===== src/rtl/vend_pkg.sv =====
// Shared types for the vending session controller: FSM state encoding,
// coin codes and the coin-code to credit-step conversion.
package vend_pkg;

  typedef enum logic [1:0] {
    IDLE     = 2'b00,
    COLLECT  = 2'b01,
    DISPENSE = 2'b10,
    CHANGE   = 2'b11
  } state_t;

  localparam logic [1:0] COIN_NONE = 2'b00;
  localparam logic [1:0] COIN_25   = 2'b01;
  localparam logic [1:0] COIN_50   = 2'b10;
  localparam logic [1:0] COIN_RSVD = 2'b11;

  // Credit steps for a coin code; NONE and the reserved code carry no value.
  function automatic logic [1:0] coin_value(input logic [1:0] code);
    logic [1:0] val;
    val = 2'd0;
    case (code)
      COIN_25: val = 2'd1;
      COIN_50: val = 2'd2;
      default: val = 2'd0;
    endcase
    return val;
  endfunction

endpackage


===== src/rtl/vend_session_ctrl_if.sv =====
// Customer/dispenser/hopper side of the vending session controller.
// master drives coins, cancel and acks; slave is the controller.
interface vend_session_ctrl_if #(
  parameter int CREDIT_W = 3
);
  logic [1:0]          coin;
  logic                cancel;
  logic                disp_ack;
  logic                chg_ack;
  logic                disp_req;
  logic                chg_req;
  logic                coin_reject;
  logic [CREDIT_W-1:0] credit;
  logic                busy;

  modport master (
    output coin, cancel, disp_ack, chg_ack,
    input  disp_req, chg_req, coin_reject, credit, busy
  );

  modport slave (
    input  coin, cancel, disp_ack, chg_ack,
    output disp_req, chg_req, coin_reject, credit, busy
  );
endinterface


===== src/rtl/vend_idle_timer.sv =====
// Counts consecutive qualifying cycles and flags when TIMEOUT is reached.
// Saturates at TIMEOUT; clear has priority over counting.
module vend_idle_timer #(
  parameter int TIMEOUT = 15
) (
  input  logic clk,
  input  logic reset,
  input  logic count_en,
  input  logic clear,
  output logic expired
);
  localparam int CNT_W = $clog2(TIMEOUT + 1);

  logic [CNT_W-1:0] cnt_q;

  always_ff @(posedge clk or negedge reset) begin
    if (!reset) begin
      cnt_q <= '0;
    end else if (clear) begin
      cnt_q <= '0;
    end else if (count_en && (cnt_q != CNT_W'(TIMEOUT))) begin
      cnt_q <= cnt_q + CNT_W'(1);
    end
  end

  assign expired = (cnt_q == CNT_W'(TIMEOUT));

endmodule


===== src/rtl/vend_session_ctrl.sv =====
// Vending session FSM: collects coins, one dispense handshake, coin-by-coin change.
// Moore requests; coin_reject is a registered pulse. Optional idle refund: VEND_SESSION_TIMEOUT_EN.
module vend_session_ctrl
  import vend_pkg::*;
#(
  parameter int PRICE      = 3,
  parameter int MAX_CREDIT = 7,
  parameter int CREDIT_W   = 3,
  parameter int TIMEOUT    = 15
) (
  input  logic                 clk,
  input  logic                 reset,
  vend_session_ctrl_if.slave   bus
);
  localparam int SUM_W = CREDIT_W + 1;

  state_t              state_q, state_d;
  logic [CREDIT_W-1:0] credit_q, credit_d;
  logic                reject_q, reject_d;

  logic [1:0]          coin_val;
  logic                coin_ok;
  logic                coin_any;
  logic [SUM_W-1:0]    credit_sum;
  logic                timeout_hit;
  logic                abort;

  assign coin_val   = coin_value(bus.coin);
  assign coin_ok    = (coin_val != 2'd0);
  assign coin_any   = (bus.coin != COIN_NONE);
  assign credit_sum = SUM_W'(credit_q) + SUM_W'(coin_val);
  assign abort      = bus.cancel || timeout_hit;

`ifdef VEND_SESSION_TIMEOUT_EN
  // Any coin attempt, accepted or not, restarts the idle window.
  vend_idle_timer #(
    .TIMEOUT (TIMEOUT)
  ) u_idle_timer (
    .clk      (clk),
    .reset    (reset),
    .count_en ((state_q == COLLECT) && !coin_any),
    .clear    ((state_q != COLLECT) || coin_any),
    .expired  (timeout_hit)
  );
`else
  assign timeout_hit = 1'b0;
`endif

  always_ff @(posedge clk or negedge reset) begin
    if (!reset) begin
      state_q  <= IDLE;
      credit_q <= '0;
      reject_q <= 1'b0;
    end else begin
      state_q  <= state_d;
      credit_q <= credit_d;
      reject_q <= reject_d;
    end
  end

  always_comb begin
    state_d  = state_q;
    credit_d = credit_q;
    reject_d = 1'b0;

    case (state_q)
      IDLE: begin
        if (coin_ok) begin
          credit_d = CREDIT_W'(coin_val);
          state_d  = COLLECT;
        end else begin
          reject_d = coin_any;
        end
      end

      COLLECT: begin
        // A cancel (or idle expiry) wins over a coin arriving in the same cycle.
        if (coin_ok && !abort && (credit_sum <= SUM_W'(MAX_CREDIT))) begin
          credit_d = credit_sum[CREDIT_W-1:0];
        end else begin
          reject_d = coin_any;
        end

        if (abort) begin
          state_d = CHANGE;
        end else if (credit_q >= CREDIT_W'(PRICE)) begin
          state_d = DISPENSE;
        end
      end

      DISPENSE: begin
        reject_d = coin_any;
        if (bus.disp_ack) begin
          credit_d = credit_q - CREDIT_W'(PRICE);
          state_d  = (credit_q > CREDIT_W'(PRICE)) ? CHANGE : IDLE;
        end
      end

      CHANGE: begin
        reject_d = coin_any;
        if (credit_q == '0) begin
          state_d = IDLE;
        end else if (bus.chg_ack) begin
          credit_d = credit_q - CREDIT_W'(1);
          if (credit_q == CREDIT_W'(1)) begin
            state_d = IDLE;
          end
        end
      end

      default: begin
        state_d  = IDLE;
        credit_d = '0;
      end
    endcase
  end

  assign bus.disp_req    = (state_q == DISPENSE);
  assign bus.chg_req     = (state_q == CHANGE);
  assign bus.busy        = (state_q != IDLE);
  assign bus.credit      = credit_q;
  assign bus.coin_reject = reject_q;

endmodule


===== src/flat_wrapper.sv =====
// flat-port wrapper written by rule: the top's interface ports become plain ports
module vend_session_ctrl_flat import vend_pkg::*;
#(
  parameter int PRICE      = 3,
  parameter int MAX_CREDIT = 7,
  parameter int CREDIT_W   = 3,
  parameter int TIMEOUT    = 15
)
  (clk, reset, bus_coin, bus_cancel, bus_disp_ack, bus_chg_ack, bus_disp_req, bus_chg_req, bus_coin_reject, bus_credit, bus_busy);
  vend_session_ctrl_if #(.CREDIT_W(CREDIT_W)) bus_i ();
  input  logic clk;
  input  logic reset;
  input wire logic [$bits(bus_i.coin)-1:0] bus_coin;
  input wire logic [$bits(bus_i.cancel)-1:0] bus_cancel;
  input wire logic [$bits(bus_i.disp_ack)-1:0] bus_disp_ack;
  input wire logic [$bits(bus_i.chg_ack)-1:0] bus_chg_ack;
  output wire logic [$bits(bus_i.disp_req)-1:0] bus_disp_req;
  output wire logic [$bits(bus_i.chg_req)-1:0] bus_chg_req;
  output wire logic [$bits(bus_i.coin_reject)-1:0] bus_coin_reject;
  output wire logic [$bits(bus_i.credit)-1:0] bus_credit;
  output wire logic [$bits(bus_i.busy)-1:0] bus_busy;
  assign bus_i.coin = bus_coin;
  assign bus_i.cancel = bus_cancel;
  assign bus_i.disp_ack = bus_disp_ack;
  assign bus_i.chg_ack = bus_chg_ack;
  assign bus_disp_req = bus_i.disp_req;
  assign bus_chg_req = bus_i.chg_req;
  assign bus_coin_reject = bus_i.coin_reject;
  assign bus_credit = bus_i.credit;
  assign bus_busy = bus_i.busy;
  vend_session_ctrl #(.PRICE(PRICE), .MAX_CREDIT(MAX_CREDIT), .CREDIT_W(CREDIT_W), .TIMEOUT(TIMEOUT)) u_core (.clk(clk), .reset(reset), .bus(bus_i));
endmodule

===== config.mk =====
export PLATFORM = ihp-sg13g2
export DESIGN_NAME = vend_session_ctrl_flat
export DESIGN_NICKNAME = d
export VERILOG_FILES = /design/src/rtl/vend_pkg.sv /design/src/rtl/vend_session_ctrl_if.sv /design/src/rtl/vend_idle_timer.sv /design/src/rtl/vend_session_ctrl.sv /design/src/flat_wrapper.sv
export SDC_FILE = /design/constraint.sdc
export NUM_CORES = 1
export LEC_CHECK = 0
export ABC_CLOCK_PERIOD_IN_PS = 1300
export BUFFER_PORTS_ARGS = -buffer_cell sg13g2_buf_2
export CORE_AREA = 18 18 81 84
export CTS_CLUSTER_SIZE = 5
export DETAILED_ROUTE_END_ITERATION = 10
export DIE_AREA = 0 0 99 102
export PLACE_DENSITY = 0.42
export SYNTH_ARGS = -nofsm -noshare
export SYNTH_HDL_FRONTEND = slang
export SYNTH_SLANG_ARGS = --single-unit
export TNS_END_PERCENT = 20

===== constraint.sdc =====
create_clock -name clk -period 1.3 [get_ports clk]
set_input_delay 0.26 -clock clk [delete_from_list [all_inputs] [get_ports clk]]
set_output_delay 0.26 -clock clk [all_outputs]
set_load 0.005 [all_outputs]

# Yosys cells after proc, flatten, opt, wreduce, memory -nomap -nowiden
# Index checks and enable logic that the tools add are counted.
[word_totals]
register_bits = 6
input_bits = 7
out_inout_bits = 7
elab_cells = 53
[classes]
add_sub_neg = 3
n_lt_le_gt_ge = 3
n_eq_ne = 14
muxes = 19
reduce_logical = 11
[ops]
columns = ["cell", "n"]
rows = [
  ["$mux W2", 8],
  ["$mux W3", 5],
  ["$pmux W3 S4", 1],
  ["$reduce_and A5 Y1", 2],
  ["$pmux W2 S4", 1],
  ["$eq A2 B2 Y1 const B", 3],
  ["$ne A2 B2 Y1 const B", 3],
  ["$ne A3 B2 Y1 const B", 2],
  ["$reduce_bool A2 Y1", 3],
  ["$add A3 B2 Y4", 1],
  ["$eq A2 B1 Y1 const B", 2],
  ["$le A4 B3 Y1 const B", 1],
  ["$ne A2 B1 Y1 const B", 2],
  ["$pmux W2 S2", 1],
  ["$eq A3 B1 Y1 const B", 1],
  ["$ge A3 B2 Y1 const B", 1],
  ["$gt A3 B2 Y1 const B", 1],
  ["$logic_not A3 Y1", 1],
  ["$ne A3 B1 Y1 const B", 1],
  ["$pmux W1 S3", 1],
  ["$sub A3 B1 Y3 const B", 1],
  ["$sub A3 B2 Y3 const B", 1],
  ["$logic_and A1 B1 Y1", 2],
  ["$logic_not A2 Y1", 1],
  ["3 further kinds", 4],
]

# Longest topological paths before layout
# Gate-level depths: netlist of the first run.
[depth]
ltp_word = 7
depth_mapped = 6
depth_no_buf = 5

# Worst setup path after synthesis of the first run
# OpenSTA, ideal clock, no wires.
[synth_timing]
path_type = "input to register"
start = "input port bus_coin[1]"
end = "register u_core.credit_q[1], in the netlist u_core.bus.credit[1]"
setup_time_ns = 0.122
arrival_time_ns = 0.903
t_required_ns = 1.178
path_slack_ns = 0.275
path_stages = 4
n_path_buf = 0
path_cell_list = "xor2_1 -> a221oi_1 -> nor4_2 -> mux2_1"
[synth_between]
elab_chain_cells = 7
elab_cells_between_ends = 14
cone_classes = "add/sub: 1; order compare: 1; eq/ne: 4; mux: 4; reduce/logical: 4"
[synth_rtl]
columns = ["element", "line", "source"]
rows = [
  ["from (decl)", "flat_wrapper.sv:13", "input wire logic [$bits(bus_i.coin)-1:0] bus_coin;"],
  ["$eq A2 B2 Y1 or $eq A2 B1 Y1 (tied branches)", "vend_pkg.sv:21", "case (code)"],
  ["$pmux W2 S2 (*)", "vend_pkg.sv:21", ""],
  ["$add A3 B2 Y4 or $reduce_bool A2 Y1 (tied branches)", "vend_session_ctrl.sv:31, vend_session_ctrl.sv:29", ""],
  ["$le A4 B3 Y1 or $logic_and A1 B1 Y1 (tied branches)", "vend_session_ctrl.sv:78", "if (coin_ok && !abort && (credit_sum <= SUM_W'(MAX_CREDIT))) begin"],
  ["$logic_and A1 B1 Y1", "vend_session_ctrl.sv:78", ""],
  ["$ne A2 B1 Y1 (no line)", "n/a", ""],
  ["$reduce_and A5 Y1 (no line)", "n/a", ""],
  ["to (signal assigned)", "vend_session_ctrl.sv:56", "credit_q <= credit_d;"],
  ["to (decl)", "vend_session_ctrl.sv:18", "logic [CREDIT_W-1:0] credit_q, credit_d;"],
]
# Mark *: on every way between the ends. The rest lies on a longest branch, timed or not. The select of a mux whose other input is x is not followed.
# A chain may end at the register's enable or synchronous reset.

# Worst setup path after layout of the first run
[layout_timing]
start = "register u_core.credit_q[1], in the netlist u_core.bus.credit[1]"
end = "register u_core.credit_q[1], in the netlist u_core.bus.credit[1]"
[layout_between]
elab_chain_cells = 5
elab_cells_between_ends = 14
cone_classes = "add/sub: 3; order compare: 1; eq/ne: 2; mux: 5; reduce/logical: 3"
[layout_rtl]
columns = ["element", "line", "source"]
rows = [
  ["$add A3 B2 Y4", "vend_session_ctrl.sv:31", "assign credit_sum = SUM_W'(credit_q) + SUM_W'(coin_val);"],
  ["$le A4 B3 Y1", "vend_session_ctrl.sv:78", ""],
  ["$logic_and A1 B1 Y1", "vend_session_ctrl.sv:78", ""],
  ["$ne A2 B1 Y1 (no line)", "n/a", ""],
  ["$reduce_and A5 Y1 (no line)", "n/a", ""],
]
# Parallel ways exist; a longest one is shown, timed or not. The select of a mux whose other input is x is not followed.

==> results of run 1 <==
## state kept, by name, summed over array words and instances, names as in the netlist
register                cells
u_core.bus.credit           3
u_core.state_q              2
u_core.bus.coin_reject      1
## where the power goes
part / total (mW) / switching, mW / internal (mW)
Combinational: 0.707 / 0.375 / 0.332
Sequential: 0.458 / 0.0735 / 0.385
Clock: 0.0855 / 0.0401 / 0.0452
## per-layer routing
layer	wire [um]	global-route usage, %	part of all wire (%)	vias up
Metal2	1370	9.40	59	268
Metal4	34	0	1.5	0
Metal3	924	4.87	40	11
Metal5	0	0	0	-
Metal1	-	-	-	330
## through the flow
stage	instance area, um^2	cells	power [mW]	hold WS, ns	worst slack, ns
after floorplan	1050	81	1.00	0.357	0.275
after global placement	1160	98	1.19	0.381	0.110
after detailed placement	1160	98	1.18	0.398	0.0736
after CTS	1180	101	1.26	0.340	0.176
after global routing	1180	101	1.37	0.339	0.0964
final	1180	101	1.25	0.338	0.199
## cell type report
type                    count  area, um^2
flip-flops and latches      6         294
repair buffers             22         183
fillers                   303        2830
clock buffers               3        27.2
inverters                   6        32.7
multi-input cells          64         646
## worst reg2reg max path, stage by stage, from the launching register on
cell	delay, ns
sg13g2_dfrbpq_1	0.24
sg13g2_buf_1	0.19
sg13g2_buf_1	0.13
sg13g2_xnor2_1	0.10
sg13g2_xnor2_1	0.11
sg13g2_a21o_1	0.13
sg13g2_mux2_1	0.09
## path summary, 6_finish.rpt
kind | from | end | slack [ns]
hold reg to reg | u_core.bus.credit[1] | u_core.bus.credit[1] | 0.39
setup / recovery | u_core.bus.credit[1] | u_core.bus.credit[1] | 0.20
min in group clk | bus_disp_ack | u_core.state_q[1] | 0.34
max in group asynchronous | reset | u_core.bus.coin_reject | 0.94
hold / removal | reset | u_core.state_q[1] | 0.34
setup reg to reg | u_core.bus.credit[1] | u_core.bus.credit[1] | 0.20
## cells in the mapped netlist
library cell,count,area share (%)
sg13g2_o21ai_1,11,9.6
sg13g2_nor2_1,9,6.3
sg13g2_a21oi_1,8,6.9
sg13g2_dfrbpq_1,6,28
sg13g2_inv_1,6,3.1
sg13g2_nor2b_1,6,5.2
sg13g2_a22oi_1,5,5.2
sg13g2_nand2_1,4,2.8
sg13g2_a221oi_1,3,4.2
sg13g2_nand2b_1,3,2.6
sg13g2_and2_1,2,1.7
sg13g2_buf_2,2,1.7
sg13g2_buf_8,2,4.5
sg13g2_mux2_1,2,3.5
sg13g2_or3_1,2,2.4
sg13g2_xnor2_1,2,2.8
sg13g2_a21o_1,1,1.2
sg13g2_buf_1,1,0.69
sg13g2_nor2b_2,1,1.2
sg13g2_nor3_1,1,0.87
sg13g2_nor4_1,1,1.0
sg13g2_nor4_2,1,2.1
sg13g2_or2_1,1,0.87
sg13g2_xor2_1,1,1.4
## cell families after synthesis
group | count (synthesis) | synth area share [%]
flops | 6 | 28.1
buf+inv | 11 | 10.1
xor+xnor | 3 | 4.17
simple gates | 31 | 27.1
mux | 2 | 3.47
compound gates | 28 | 27.1
==> summary.md, run 1 <==
| Metric | Value |
|---|---|
| Detailed Routing Iterations Pass 1 | 4 |
| Clock buffers created by TritonCTS | 3 |
| Top delay family on crit path | buffers and inverters |
| GRT Residual Overflow | 0 |
| Cell-by-cell trace of the critical path | buf_1 -> buf_1 -> xnor2_1 -> xnor2_1 -> a21o_1 -> mux2_1 |
| CTS clock-pin slew for the worst setup and hold paths | 0.04 ns |
| Part of the Yosys area used for sequential elements | 28.1% |
| Pin count of the biggest net entering global routing | 9 |
| Library cell used as clock root buffer | sg13g2_buf_2 |
| Gates resized, CTS repair | 0 |
| Slowest CP cell | sg13g2_dfrbpq_1 |
| Longest Clk Path Bufs | 2 |
| Instance count of the mapped netlist | 81 |
| Commonest cells after routing, fill and taps aside | 16 x sg13g2_buf_2, 11 x sg13g2_o21ai_1, 9 x sg13g2_nor2_1, 9 x sg13g2_buf_1, 8 x sg13g2_a21oi_1 |
| Count of warnings emitted by yosys | 1 |
| Static Leakage | 177 nW |
| Delay of the slowest critical-path stage | 0.24 ns |
| Average size of a mapped cell | 12.9 um^2 |
| Pwr Density | 1060 nW/um^2 |
| Number of primary I/O pins | 14 |
| Number of antenna diodes | 0 |
| Final GP Congestion | 0.441 |
| Row cnt | 17 |
| Final max-slew violation count | 0 |
| Total Routed Length | 2.33 mm |
| Number of register bits inferred by synthesis | 6 |
| Final clock period utilization by the worst path | 84.7% |
| Number of routed nets with antenna violations | 0 |
| Maximum operating frequency | 908 MHz |
| Worst-skew pair later-pin latency | 0.14 ns |
| Routed wirelength normalized by instance count | 23.0 um |
| Vert. Die Dim | 102 um |
| Worst setup skew after layout | 0.000890 ns |
| Logic depth of the worst register-to-register path | 6 |
| Final net count | 110 |
| CTS hold repair buffers | 0 |
| Effective utilization at floorplan | 26.1% |
| Number of global-route vias before repair | 641 |
| DRC violations left | 0 |
| Highest ir drop seen on vdd | 3.97 mV |
| Type of the worst setup path | flip-flop to flip-flop |
| Share of the core filled with cells | 29.5% |
| Post-synthesis instance area | 1050 um^2 |
| Required time at the endpoint of the critical path | 1.33 ns |
| Buffers added on ports | 13 |
| TritonCTS clock tree | done |
| Synth cell types | 24 |
| Initial antenna violation count | 0 |
| WP depth | 6 |
| Via total after detailed routing | 609 |
| Number of clock sinks | 6 |
| Number of hold-slack violations in the final timing report | 0 |
| Min Clock Period, post-route | 1.10 ns |
| Number of well-tap cells placed | 0 |
| Share of cells above drive strength 1 | 17.8% |
| Vias per cell | 6.03 |
| Post-CTS setup repair buffer count | 0 |
| Pins over their fanout limit | 0 |
| HPWL after detailed placement | 1.92 mm |
| Core area | 4010 um^2 |
| # setup viols final | 0 |
| Capturing element type of the critical path | flip-flop |
| RSZ-0062 raised after global routing | false |
| Status | finished, final reports clean |
| Least-Margin Pin Slew | 0.251 ns |
| Most frequent standard cell in the layout excluding fill and tap cells | sg13g2_buf_2 |
| Post-Route Setup TNS | 0 ns |
| Worst-case headroom to the max-slew limit | 90.0% |
| Class of the tightest hold or removal check | input pin to async pin |
| Combined buffer and inverter count along the critical path | 2 |
| Area enclosed by the die boundary | 10,100 um^2 |
| First-pass GRT wire length | 3.79 mm |
| Detailed router's first-iteration violation count | 38 |
| Global-route usage over all layers | 3.45% |
| Critical Path AT | 1.13 ns |
| # H-tree levels | 1 |
| Max-cap violation count | 0 |
| Horizontal extent of the die | 99 um |
| Crit start category | flip-flop |
| Growth of design area from synthesis to finish | 13.2% |
| Top fanout value on the critical path | 8 |
| Net count after synthesis | 88 |
Note: power is estimated with default switching activity, not from simulation.
==> run 2, diff against run 1 <==
--- a/config.mk
+++ b/config.mk
@@ -5,13 +5,14 @@
 export SDC_FILE = /design/constraint.sdc
 export NUM_CORES = 1
 export LEC_CHECK = 0
-export ABC_CLOCK_PERIOD_IN_PS = 1300
+export ABC_AREA = 1
+export ABC_CLOCK_PERIOD_IN_PS = 900
 export BUFFER_PORTS_ARGS = -buffer_cell sg13g2_buf_2
 export CORE_AREA = 18 18 81 84
 export CTS_CLUSTER_SIZE = 5
 export DETAILED_ROUTE_END_ITERATION = 10
 export DIE_AREA = 0 0 99 102
-export PLACE_DENSITY = 0.42
+export PLACE_DENSITY = 0.4
 export SYNTH_ARGS = -nofsm -noshare
 export SYNTH_HDL_FRONTEND = slang
 export SYNTH_SLANG_ARGS = --single-unit
==> constraint.sdc (replaced) <==
create_clock -name clk -period 0.9 [get_ports clk]
set_input_delay 0.18 -clock clk [delete_from_list [all_inputs] [get_ports clk]]
set_output_delay 0.18 -clock clk [all_outputs]
set_load 0.005 [all_outputs]
==> run 2 against run 1 <==
  * Core utilization increased by 2.3 points
  * Sequential cell count unchanged
  * Die area unchanged
  * Critical path depth decreased by 2
  * Non-clock buffer count increased by 15
  * Combinational power increased by 40%
  * Clock skew about the same
  * Sequential share of layout area decreased by 1.2 points
  * Critical endpoint is now bus_disp_req
  * Largest cell class unchanged
  * Largest power group unchanged
==> summary.md, run 2 <==
| Metric | Value |
|---|---|
| Status | finished, final reports clean (unchanged) |
| DRC violations left | 0 (unchanged) |
| Most frequent standard cell in the layout excluding fill and tap cells | sg13g2_nand2_1 (was sg13g2_buf_2) |
| Dominant cells by area after synthesis | sg13g2_dfrbpq_1 32%, sg13g2_nand2_1 17%, sg13g2_inv_1 7.1%, sg13g2_a21oi_1 6.9%, sg13g2_o21ai_1 6.9% (was sg13g2_dfrbpq_1 28%, sg13g2_o21ai_1 9.6%, sg13g2_a21oi_1 6.9%, sg13g2_nor2_1 6.3%, sg13g2_nor2b_1 5.2%) |
| GRT Residual Overflow | 0 (unchanged) |
| Register-to-register path setup slack | 0.04 ns (was 0.20 ns) |
| Worst setup skew after layout | 0.00114 ns (was 0.000890 ns) |
| Capturing element type of the critical path | output port (was flip-flop) |
| Number of antenna diodes | 0 (unchanged) |
| Number of global-route vias before repair | 691 (was 641) |
| Net count after synthesis | 89 (was 88) |
| Core area | 4010 um^2 (unchanged) |
| Maximum operating frequency | 1150 MHz |
| Metal3 routed WL | 974 um (was 924 um) |
| Required time at the endpoint of the critical path | 0.72 ns (was 1.33 ns) |
| Class of the tightest hold or removal check | input pin to async pin (unchanged) |
| Metal2 Usage GRT | 8.46% (was 9.40%) |
| Critical Path AT | 0.69 ns (was 1.13 ns) |
| Post-Route Setup TNS | 0 ns (unchanged) |
| Number of hold-slack violations in the final timing report | 0 (unchanged) |
| Routed wire length on Metal4 | 83 um (was 34 um) |
| TritonCTS clock tree | done (unchanged) |
| Pwr Density | 1390 nW/um^2 (was 1060 nW/um^2) |
| Part of the Yosys area used for sequential elements | 32.0% (was 28.1%) |
| Global-route usage over all layers | 3.44% (was 3.45%) |
| Final GP Congestion | 0.450 (was 0.441) |
| Least-Margin Pin Slew | 0.171 ns (was 0.251 ns) |
| Worst-skew pair later-pin latency | 0.14 ns (about the same) |
| Metal3 routing resource usage after global routing | 5.31% (was 4.87%) |
| Flip-flop count of the largest register after layout | 3 (unchanged) |
| Slack of the critical path | 0.0327 ns (was 0.199 ns) |
| Row cnt | 17 (unchanged) |
| Global Route Metal4 Usage | 0.329% (was 0%) |
| Average size of a mapped cell | 11.2 um^2 (was 12.9 um^2) |
| Length of routed wiring on Metal2 | 1.15 mm (was 1.37 mm) |
| Vias per cell | 5.16 (was 6.03) |
| Post-synthesis instance area | 920 um^2 (was 1050 um^2) |
| Most congested layer reported by global routing | Metal2 (unchanged) |
| Number of well-tap cells placed | 0 (unchanged) |
| Number of primary I/O pins | 14 (unchanged) |
| Worst-case headroom to the max-slew limit | 93.2% (was 90.0%) |
| Effective utilization at floorplan | 22.9% (was 26.1%) |
| Static Leakage | 173 nW (was 177 nW) |
| Area enclosed by the die boundary | 10,100 um^2 (unchanged) |
| Buffers added on ports | 13 (unchanged) |
| Via total after detailed routing | 629 (was 609) |
| # setup viols final | 0 (unchanged) |
| Number of clock sinks | 6 (unchanged) |
| Post-synth top area share | 32.0% (was 28.1%) |
| Leading area contributor after synthesis | sg13g2_dfrbpq_1 (unchanged) |
| Horizontal extent of the die | 99 um (unchanged) |
| Final cell count without fillers | 122 (was 101) |
| Worst slack after detailed placement | -0.0430 ns (was 0.0736 ns) |
| Cell area after layout | 1280 um^2 (was 1180 um^2) |
| Min Clock Period, post-route | 0.867 ns |
| Initial antenna violation count | 0 (unchanged) |
| HPWL after detailed placement | 1.91 mm (was 1.92 mm) |
| Fin Hold WS | 0.266 ns (was 0.338 ns) |
| Final clock period utilization by the worst path | 96.4% |
| Growth of design area from synthesis to finish | 38.7% (was 13.2%) |
| Commonest register cell after synthesis | sg13g2_dfrbpq_1 (unchanged) |
| Detailed router's first-iteration violation count | 40 (was 38) |
| Library cell used as clock root buffer | sg13g2_buf_2 (unchanged) |
| Vert. Die Dim | 102 um (unchanged) |
| Pins over their fanout limit | 0 (unchanged) |
| Detailed Routing Iterations Pass 1 | 4 (unchanged) |
| Count of warnings emitted by yosys | 1 (unchanged) |
| Type of the worst setup path | flip-flop to output port (was flip-flop to flip-flop) |
| Pin count of the biggest net entering global routing | 7 (was 9) |
| Number of register bits inferred by synthesis | 6 (unchanged) |
| Cell with the most instances after synthesis | sg13g2_nand2_1 (was sg13g2_o21ai_1) |
| # H-tree levels | 1 (unchanged) |
| Instance count of the mapped netlist | 82 (was 81) |
| RSZ-0062 raised after global routing | true (was false) |
| Final net count | 131 (was 110) |
| Share of cells above drive strength 1 | 29.5% (was 17.8%) |
| Highest ir drop seen on vdd | 7.75 mV (was 3.97 mV) |
| Number of routed nets with antenna violations | 0 (unchanged) |
| Clock buffers created by TritonCTS | 3 (unchanged) |
| Max-cap violation count | 0 (unchanged) |
| Crit start category | flip-flop (unchanged) |
| CTS clock-pin slew for the worst setup and hold paths | 0.04 ns (about the same) |
| Synth cell types | 17 (was 24) |
| Final max-slew violation count | 0 (unchanged) |
| Top fanout value on the critical path | 5 (was 8) |
| Longest Clk Path Bufs | 2 (unchanged) |
| First-pass GRT wire length | 3.82 mm (was 3.79 mm) |
| Routed wirelength normalized by instance count | 18.1 um (was 23.0 um) |
| Total Routed Length | 2.21 mm (was 2.33 mm) |
| CTS hold repair buffers | 0 (unchanged) |
| Total placed instance area | 1210 um^2 (was 1160 um^2) |
| Commonest cells after routing, fill and taps aside | 21 x sg13g2_nand2_1, 20 x sg13g2_buf_2, 19 x sg13g2_buf_1, 11 x sg13g2_inv_1, 7 x sg13g2_o21ai_1 (was 16 x sg13g2_buf_2, 11 x sg13g2_o21ai_1, 9 x sg13g2_nor2_1, 9 x sg13g2_buf_1, 8 x sg13g2_a21oi_1) |
| Post-Place Cells | 117 (was 98) |
| Cell types with the highest counts after synthesis | 22 x sg13g2_nand2_1, 12 x sg13g2_inv_1, 7 x sg13g2_a21oi_1, 7 x sg13g2_o21ai_1 (was 11 x sg13g2_o21ai_1, 9 x sg13g2_nor2_1, 8 x sg13g2_a21oi_1) |
## run 2: cell types whose count changed after synthesis, sizes merged, moves of 2 or more
cell,previous run,this run
nor2b,7,0
o21ai,11,7
inv,6,14
mux2,2,0
a22oi,5,3
buf,5,0
a221oi,3,0
nor2,9,7
nand3,0,6
and2,2,0
nand2,4,25
or3,2,0
## run 2: where the power goes
part / internal [mW] / total (mW) / switching (mW)
logic: 0.449 / 0.991 / 0.542
clock network: 0.0654 / 0.125 / 0.0597
registers: 0.566 / 0.663 / 0.0973
total: 1.08 / 1.78 / 0.700
## run 2: logic make-up after synthesis
logic type / synth area share (%)
AOI/OAI and AO/OA: 17.3
DFF: 32.0
xor gates and xnor gates: 3.16
buffers and inverters: 9.07
and+or+nand+nor: 38.5
## run 2: final cells by class
type                       count  area (um^2)
fill                         301         2730
multi-input combinational     62          555
timing repair buffer          37          307
sequential                     6          301
inverter                      14         85.3
clock buffer                   3         27.2
## run 2: routing by layer
metal	up-vias	share of wire, %
Metal1	350	-
Metal2	267	52
Metal3	12	44
Metal4	0	3.8
Metal5	-	0
## run 2: path summary, 6_finish.rpt
check                                     start                endpoint  depth (start not counted)
setup / recovery              u_core.state_q[1]            bus_disp_req                          4
hold / removal                            reset       u_core.state_q[0]                          1
setup reg to reg           u_core.bus.credit[0]    u_core.bus.credit[2]                          8
hold reg to reg               u_core.state_q[1]       u_core.state_q[1]                          2
max in group asynchronous                 reset    u_core.bus.credit[2]                          1
min in group clk                    bus_coin[0]  u_core.bus.coin_reject                          4
## run 2: per-stage QoR
step / power [mW] / util [%]
global route: 1.98 / 31.8
detailed placement: 1.62 / 30.2
finish: 1.78 / 31.8
CTS: 1.76 / 31.0
floorplan: 1.18 / -
global placement: 1.63 / 30.2
## run 2: timing repair
action,in CTS,in global routing
setup buffers,0,2
hold endpoints to repair,0,0
endpoints found under the setup margin,6,9
resized for setup,3,6
pin swaps,0,3
## run 2: worst max-delay path, cell delays in order, from the launching register on
cell and delay (ns):
sg13g2_dfrbpq_2 0.23, sg13g2_inv_4 0.04, sg13g2_nor2_2 0.09, sg13g2_buf_1 0.10
sg13g2_buf_2 0.08
==> run 3, diff against run 2 <==
--- a/config.mk
+++ b/config.mk
@@ -8,10 +8,10 @@
 export ABC_AREA = 1
 export ABC_CLOCK_PERIOD_IN_PS = 900
 export BUFFER_PORTS_ARGS = -buffer_cell sg13g2_buf_2
-export CORE_AREA = 18 18 81 84
+export CORE_AREA = 25 25 88 91
 export CTS_CLUSTER_SIZE = 5
 export DETAILED_ROUTE_END_ITERATION = 10
-export DIE_AREA = 0 0 99 102
+export DIE_AREA = 0 0 113 116
 export PLACE_DENSITY = 0.4
 export SYNTH_ARGS = -nofsm -noshare
 export SYNTH_HDL_FRONTEND = slang
==> run 3 against run 2 <==
  * Total power rose by 1.3%
  * Worst hold slack gained 0.0054 ns
  * Core utilization grew 0.36 points
  * Setup slack lost 0.0012 ns
  * Routed wire length increased by 10%
  * Via count unchanged
  * Maximum frequency shrank 0.14%
  * Count of clock-buffer cells in the layout unchanged
  * Clock power hardly changed
  * Critical endpoint is now u_core.bus.credit[2]
  * Largest power group unchanged
==> summary.md, run 3 (synthesis results as in run 2) <==
| Metric | Value |
|---|---|
| Via total after detailed routing | 629 (unchanged) |
| Static Leakage | 172 nW (was 173 nW) |
| Routed wire length on Metal4 | 63 um (was 83 um) |
| Fin Hold WS | 0.272 ns (was 0.266 ns) |
| Area occupied by multi-input gates | 568 um^2 (was 555 um^2) |
| Initial antenna violation count | 0 (unchanged) |
| Detailed router's first-iteration violation count | 73 (was 40) |
| Worst-skew pair later-pin latency | 0.14 ns (about the same) |
| Area enclosed by the die boundary | 13,100 um^2 (was 10,100 um^2) |
| First-pass GRT wire length | 4.13 mm (was 3.82 mm) |
| Pins over their fanout limit | 0 (unchanged) |
| Final net count | 132 (was 131) |
| Switching part of the total | 40.2% (was 39.3%) |
| Capturing element type of the critical path | flip-flop (was output port) |
| Number of routed nets with antenna violations | 0 (unchanged) |
| Effective utilization at floorplan | 22.9% (unchanged) |
| CTS hold repair buffers | 0 (unchanged) |
| HPWL after detailed placement | 2.06 mm (was 1.91 mm) |
| Growth of design area from synthesis to finish | 40.2% (was 38.7%) |
| Required time at the endpoint of the critical path | 0.93 ns (was 0.72 ns) |
| Post-Route Setup TNS | 0 ns (unchanged) |
| Number of global-route vias before repair | 676 (was 691) |
| GRT Residual Overflow | 0 (unchanged) |
| Core area | 4010 um^2 (unchanged) |
| Number of primary I/O pins | 14 (unchanged) |
| Class of the tightest hold or removal check | input pin to async pin (unchanged) |
| # H-tree levels | 1 (unchanged) |
| Buffers added on ports | 13 (unchanged) |
| Vias per cell | 5.11 (was 5.16) |
| Total placed instance area | 1220 um^2 (was 1210 um^2) |
| Crit start category | flip-flop (unchanged) |
| Final GP Congestion | 0.487 (was 0.450) |
| Part of the power in registers | 37.3% (about the same) |
| Metal3 routed WL | 1.05 mm (was 974 um) |
| Critical Path AT | 0.90 ns (was 0.69 ns) |
| Least-Margin Pin Slew | 0.142 ns (was 0.171 ns) |
| Flip-flop count of the largest register after layout | 3 (unchanged) |
| Final max-slew violation count | 0 (unchanged) |
| Number of hold-slack violations in the final timing report | 0 (unchanged) |
| Maximum operating frequency | 1150 MHz (about the same) |
| Combinational fraction of design power | 55.8% (was 55.7%) |
| Detailed Routing Iterations Pass 1 | 3 (was 4) |
| Global-route usage over all layers | 2.81% (was 3.44%) |
| Length of routed wiring on Metal2 | 1.32 mm (was 1.15 mm) |
| Status | finished, final reports clean (unchanged) |
| Worst-case headroom to the max-slew limit | 94.3% (was 93.2%) |
| Share of cells above drive strength 1 | 31.7% (was 29.5%) |
| Most frequent standard cell in the layout excluding fill and tap cells | sg13g2_buf_1 (was sg13g2_nand2_1) |
| R2R Path Start | u_core.bus.credit[0] (unchanged) |
| Register-to-register path setup slack | 0.03 ns (was 0.04 ns) |
| Worst setup skew after layout | 0.000278 ns (was 0.00114 ns) |
| Row cnt | 17 (unchanged) |
| Clock network fraction of design power | 6.9% (was 7.0%) |
| Highest ir drop seen on vdd | 5.82 mV (was 7.75 mV) |
| TritonCTS clock tree | done (unchanged) |
| Delay of the slowest critical-path stage | 0.23 ns (about the same) |
| Longest Clk Path Bufs | 2 (unchanged) |
| Register area | 301 um^2 (unchanged) |
| Routed wirelength normalized by instance count | 19.8 um (was 18.1 um) |
| RSZ-0062 raised after global routing | true (unchanged) |
| Library cell used as clock root buffer | sg13g2_buf_2 (unchanged) |
| Internal Pwr Total | 1.08 mW (about the same) |
| CP most frequent cell | sg13g2_nand2_2 |
| Slack of the critical path | 0.0315 ns (was 0.0327 ns) |
| Logic depth of the worst register-to-register path | 8 (unchanged) |
| Cell-by-cell trace of the critical path | nand3_1 -> nand2_2 -> nand3_1 -> nand2_2 -> nand2_2 -> nand2_2 -> nand2_1 -> nand2_1 (was inv_4 -> nor2_2 -> buf_1 -> buf_2) |
| Psw | 724 uW (was 700 uW) |
| Final clock period utilization by the worst path | 96.5% (was 96.4%) |
| Fillers | 290 (was 301) |
| Number of well-tap cells placed | 0 (unchanged) |
| Number of antenna diodes | 0 (unchanged) |
| DRC violations left | 0 (unchanged) |
| # setup viols final | 0 (unchanged) |
| CTS clock-pin slew for the worst setup and hold paths | 0.04 ns (about the same) |
| Max-cap violation count | 0 (unchanged) |
| Commonest cells after routing, fill and taps aside | 21 x sg13g2_buf_1, 20 x sg13g2_buf_2, 18 x sg13g2_nand2_1, 10 x sg13g2_inv_1 (was 21 x sg13g2_nand2_1, 20 x sg13g2_buf_2, 19 x sg13g2_buf_1, 11 x sg13g2_inv_1, 7 x sg13g2_o21ai_1) |
| Type of the worst setup path | flip-flop to flip-flop (was flip-flop to output port) |
| Cell area after layout | 1290 um^2 (was 1280 um^2) |
| Min Clock Period, post-route | 0.868 ns (was 0.867 ns) |
| Total Routed Length | 2.44 mm (was 2.21 mm) |
| Critical register-to-register path endpoint | u_core.bus.credit[2] (unchanged) |
| Clock buffers created by TritonCTS | 3 (unchanged) |
| Pin count of the biggest net entering global routing | 7 (unchanged) |
| DR top layer | Metal4 (unchanged) |
| Pwr Density | 1400 nW/um^2 (was 1390 nW/um^2) |
| Horizontal extent of the die | 113 um (was 99 um) |
| Top fanout value on the critical path | 6 (was 5) |
| Number of clock sinks | 6 (unchanged) |
| Slowest CP cell | sg13g2_dfrbpq_2 (unchanged) |
| Worst slack after detailed placement | -0.0320 ns (was -0.0430 ns) |
| Vert. Die Dim | 116 um (was 102 um) |
-- run 3: power by group through the flow --
stage | Combinational, mW | Sequential (mW) | Clock [mW]
2_1_floorplan | 0.541 | 0.641 | 0
3_3_place_gp | 0.983 | 0.651 | 0
3_5_place_dp | 0.979 | 0.653 | 0
4_1_cts | 0.985 | 0.662 | 0.128
5_1_grt | 1.17 | 0.699 | 0.142
6_report | 1.01 | 0.672 | 0.125
-- run 3: worst max path at each step --
stage,from,endpoint,slack (ns),depth (start not counted)
2_1_floorplan,u_core.state_q[1],u_core.bus.credit[1],0.07,7
3_3_place_gp,bus_coin[0],u_core.bus.credit[1],-0.05,7
3_5_place_dp,bus_coin[0],u_core.bus.credit[1],-0.03,7
4_1_cts,u_core.bus.credit[1],u_core.bus.credit[2],0.02,8
5_1_grt,u_core.bus.credit[0],u_core.bus.credit[2],-0.07,8
6_report,u_core.bus.credit[0],u_core.bus.credit[2],0.03,8
-- run 3: through the flow --
| step | instances | util (%) | total power [mW] |
|---|---|---|---|
| global placement | 119 | 30.4 | 1.63 |
| floorplan | 82 | - | 1.18 |
| global route | 123 | 32.2 | 2.02 |
| CTS | 122 | 31.2 | 1.78 |
| finish | 123 | 32.2 | 1.80 |
| detailed placement | 119 | 30.4 | 1.63 |
-- run 3: layout make-up --
| cell class | instances | share of cell area (%) |
|---|---|---|
| multi-input cells | 62 | 44.0 |
| inverters | 14 | 6.75 |
| clock buffers | 3 | 2.11 |
| repair buffers | 38 | 23.8 |
| flip-flops and latches | 6 | 23.3 |
-- run 3: worst max-delay path, delay by kind of cell (launching register included) --
kind / cells / cell delay, ns
DFF: 1 / 0.23
and+or+nand+nor: 8 / 0.53
-- run 3: what timing repair did --
item	CTS	global route
setup buffers	0	1
gates resized for setup	3	9
pin swaps	0	3
setup endpoints to repair	7	9
-- run 3: routing by layer --
layer,vias up,global-route usage (%)
Metal5,-,0
Metal4,0,0.422
Metal3,15,4.56
Metal2,262,6.47
Metal1,352,-
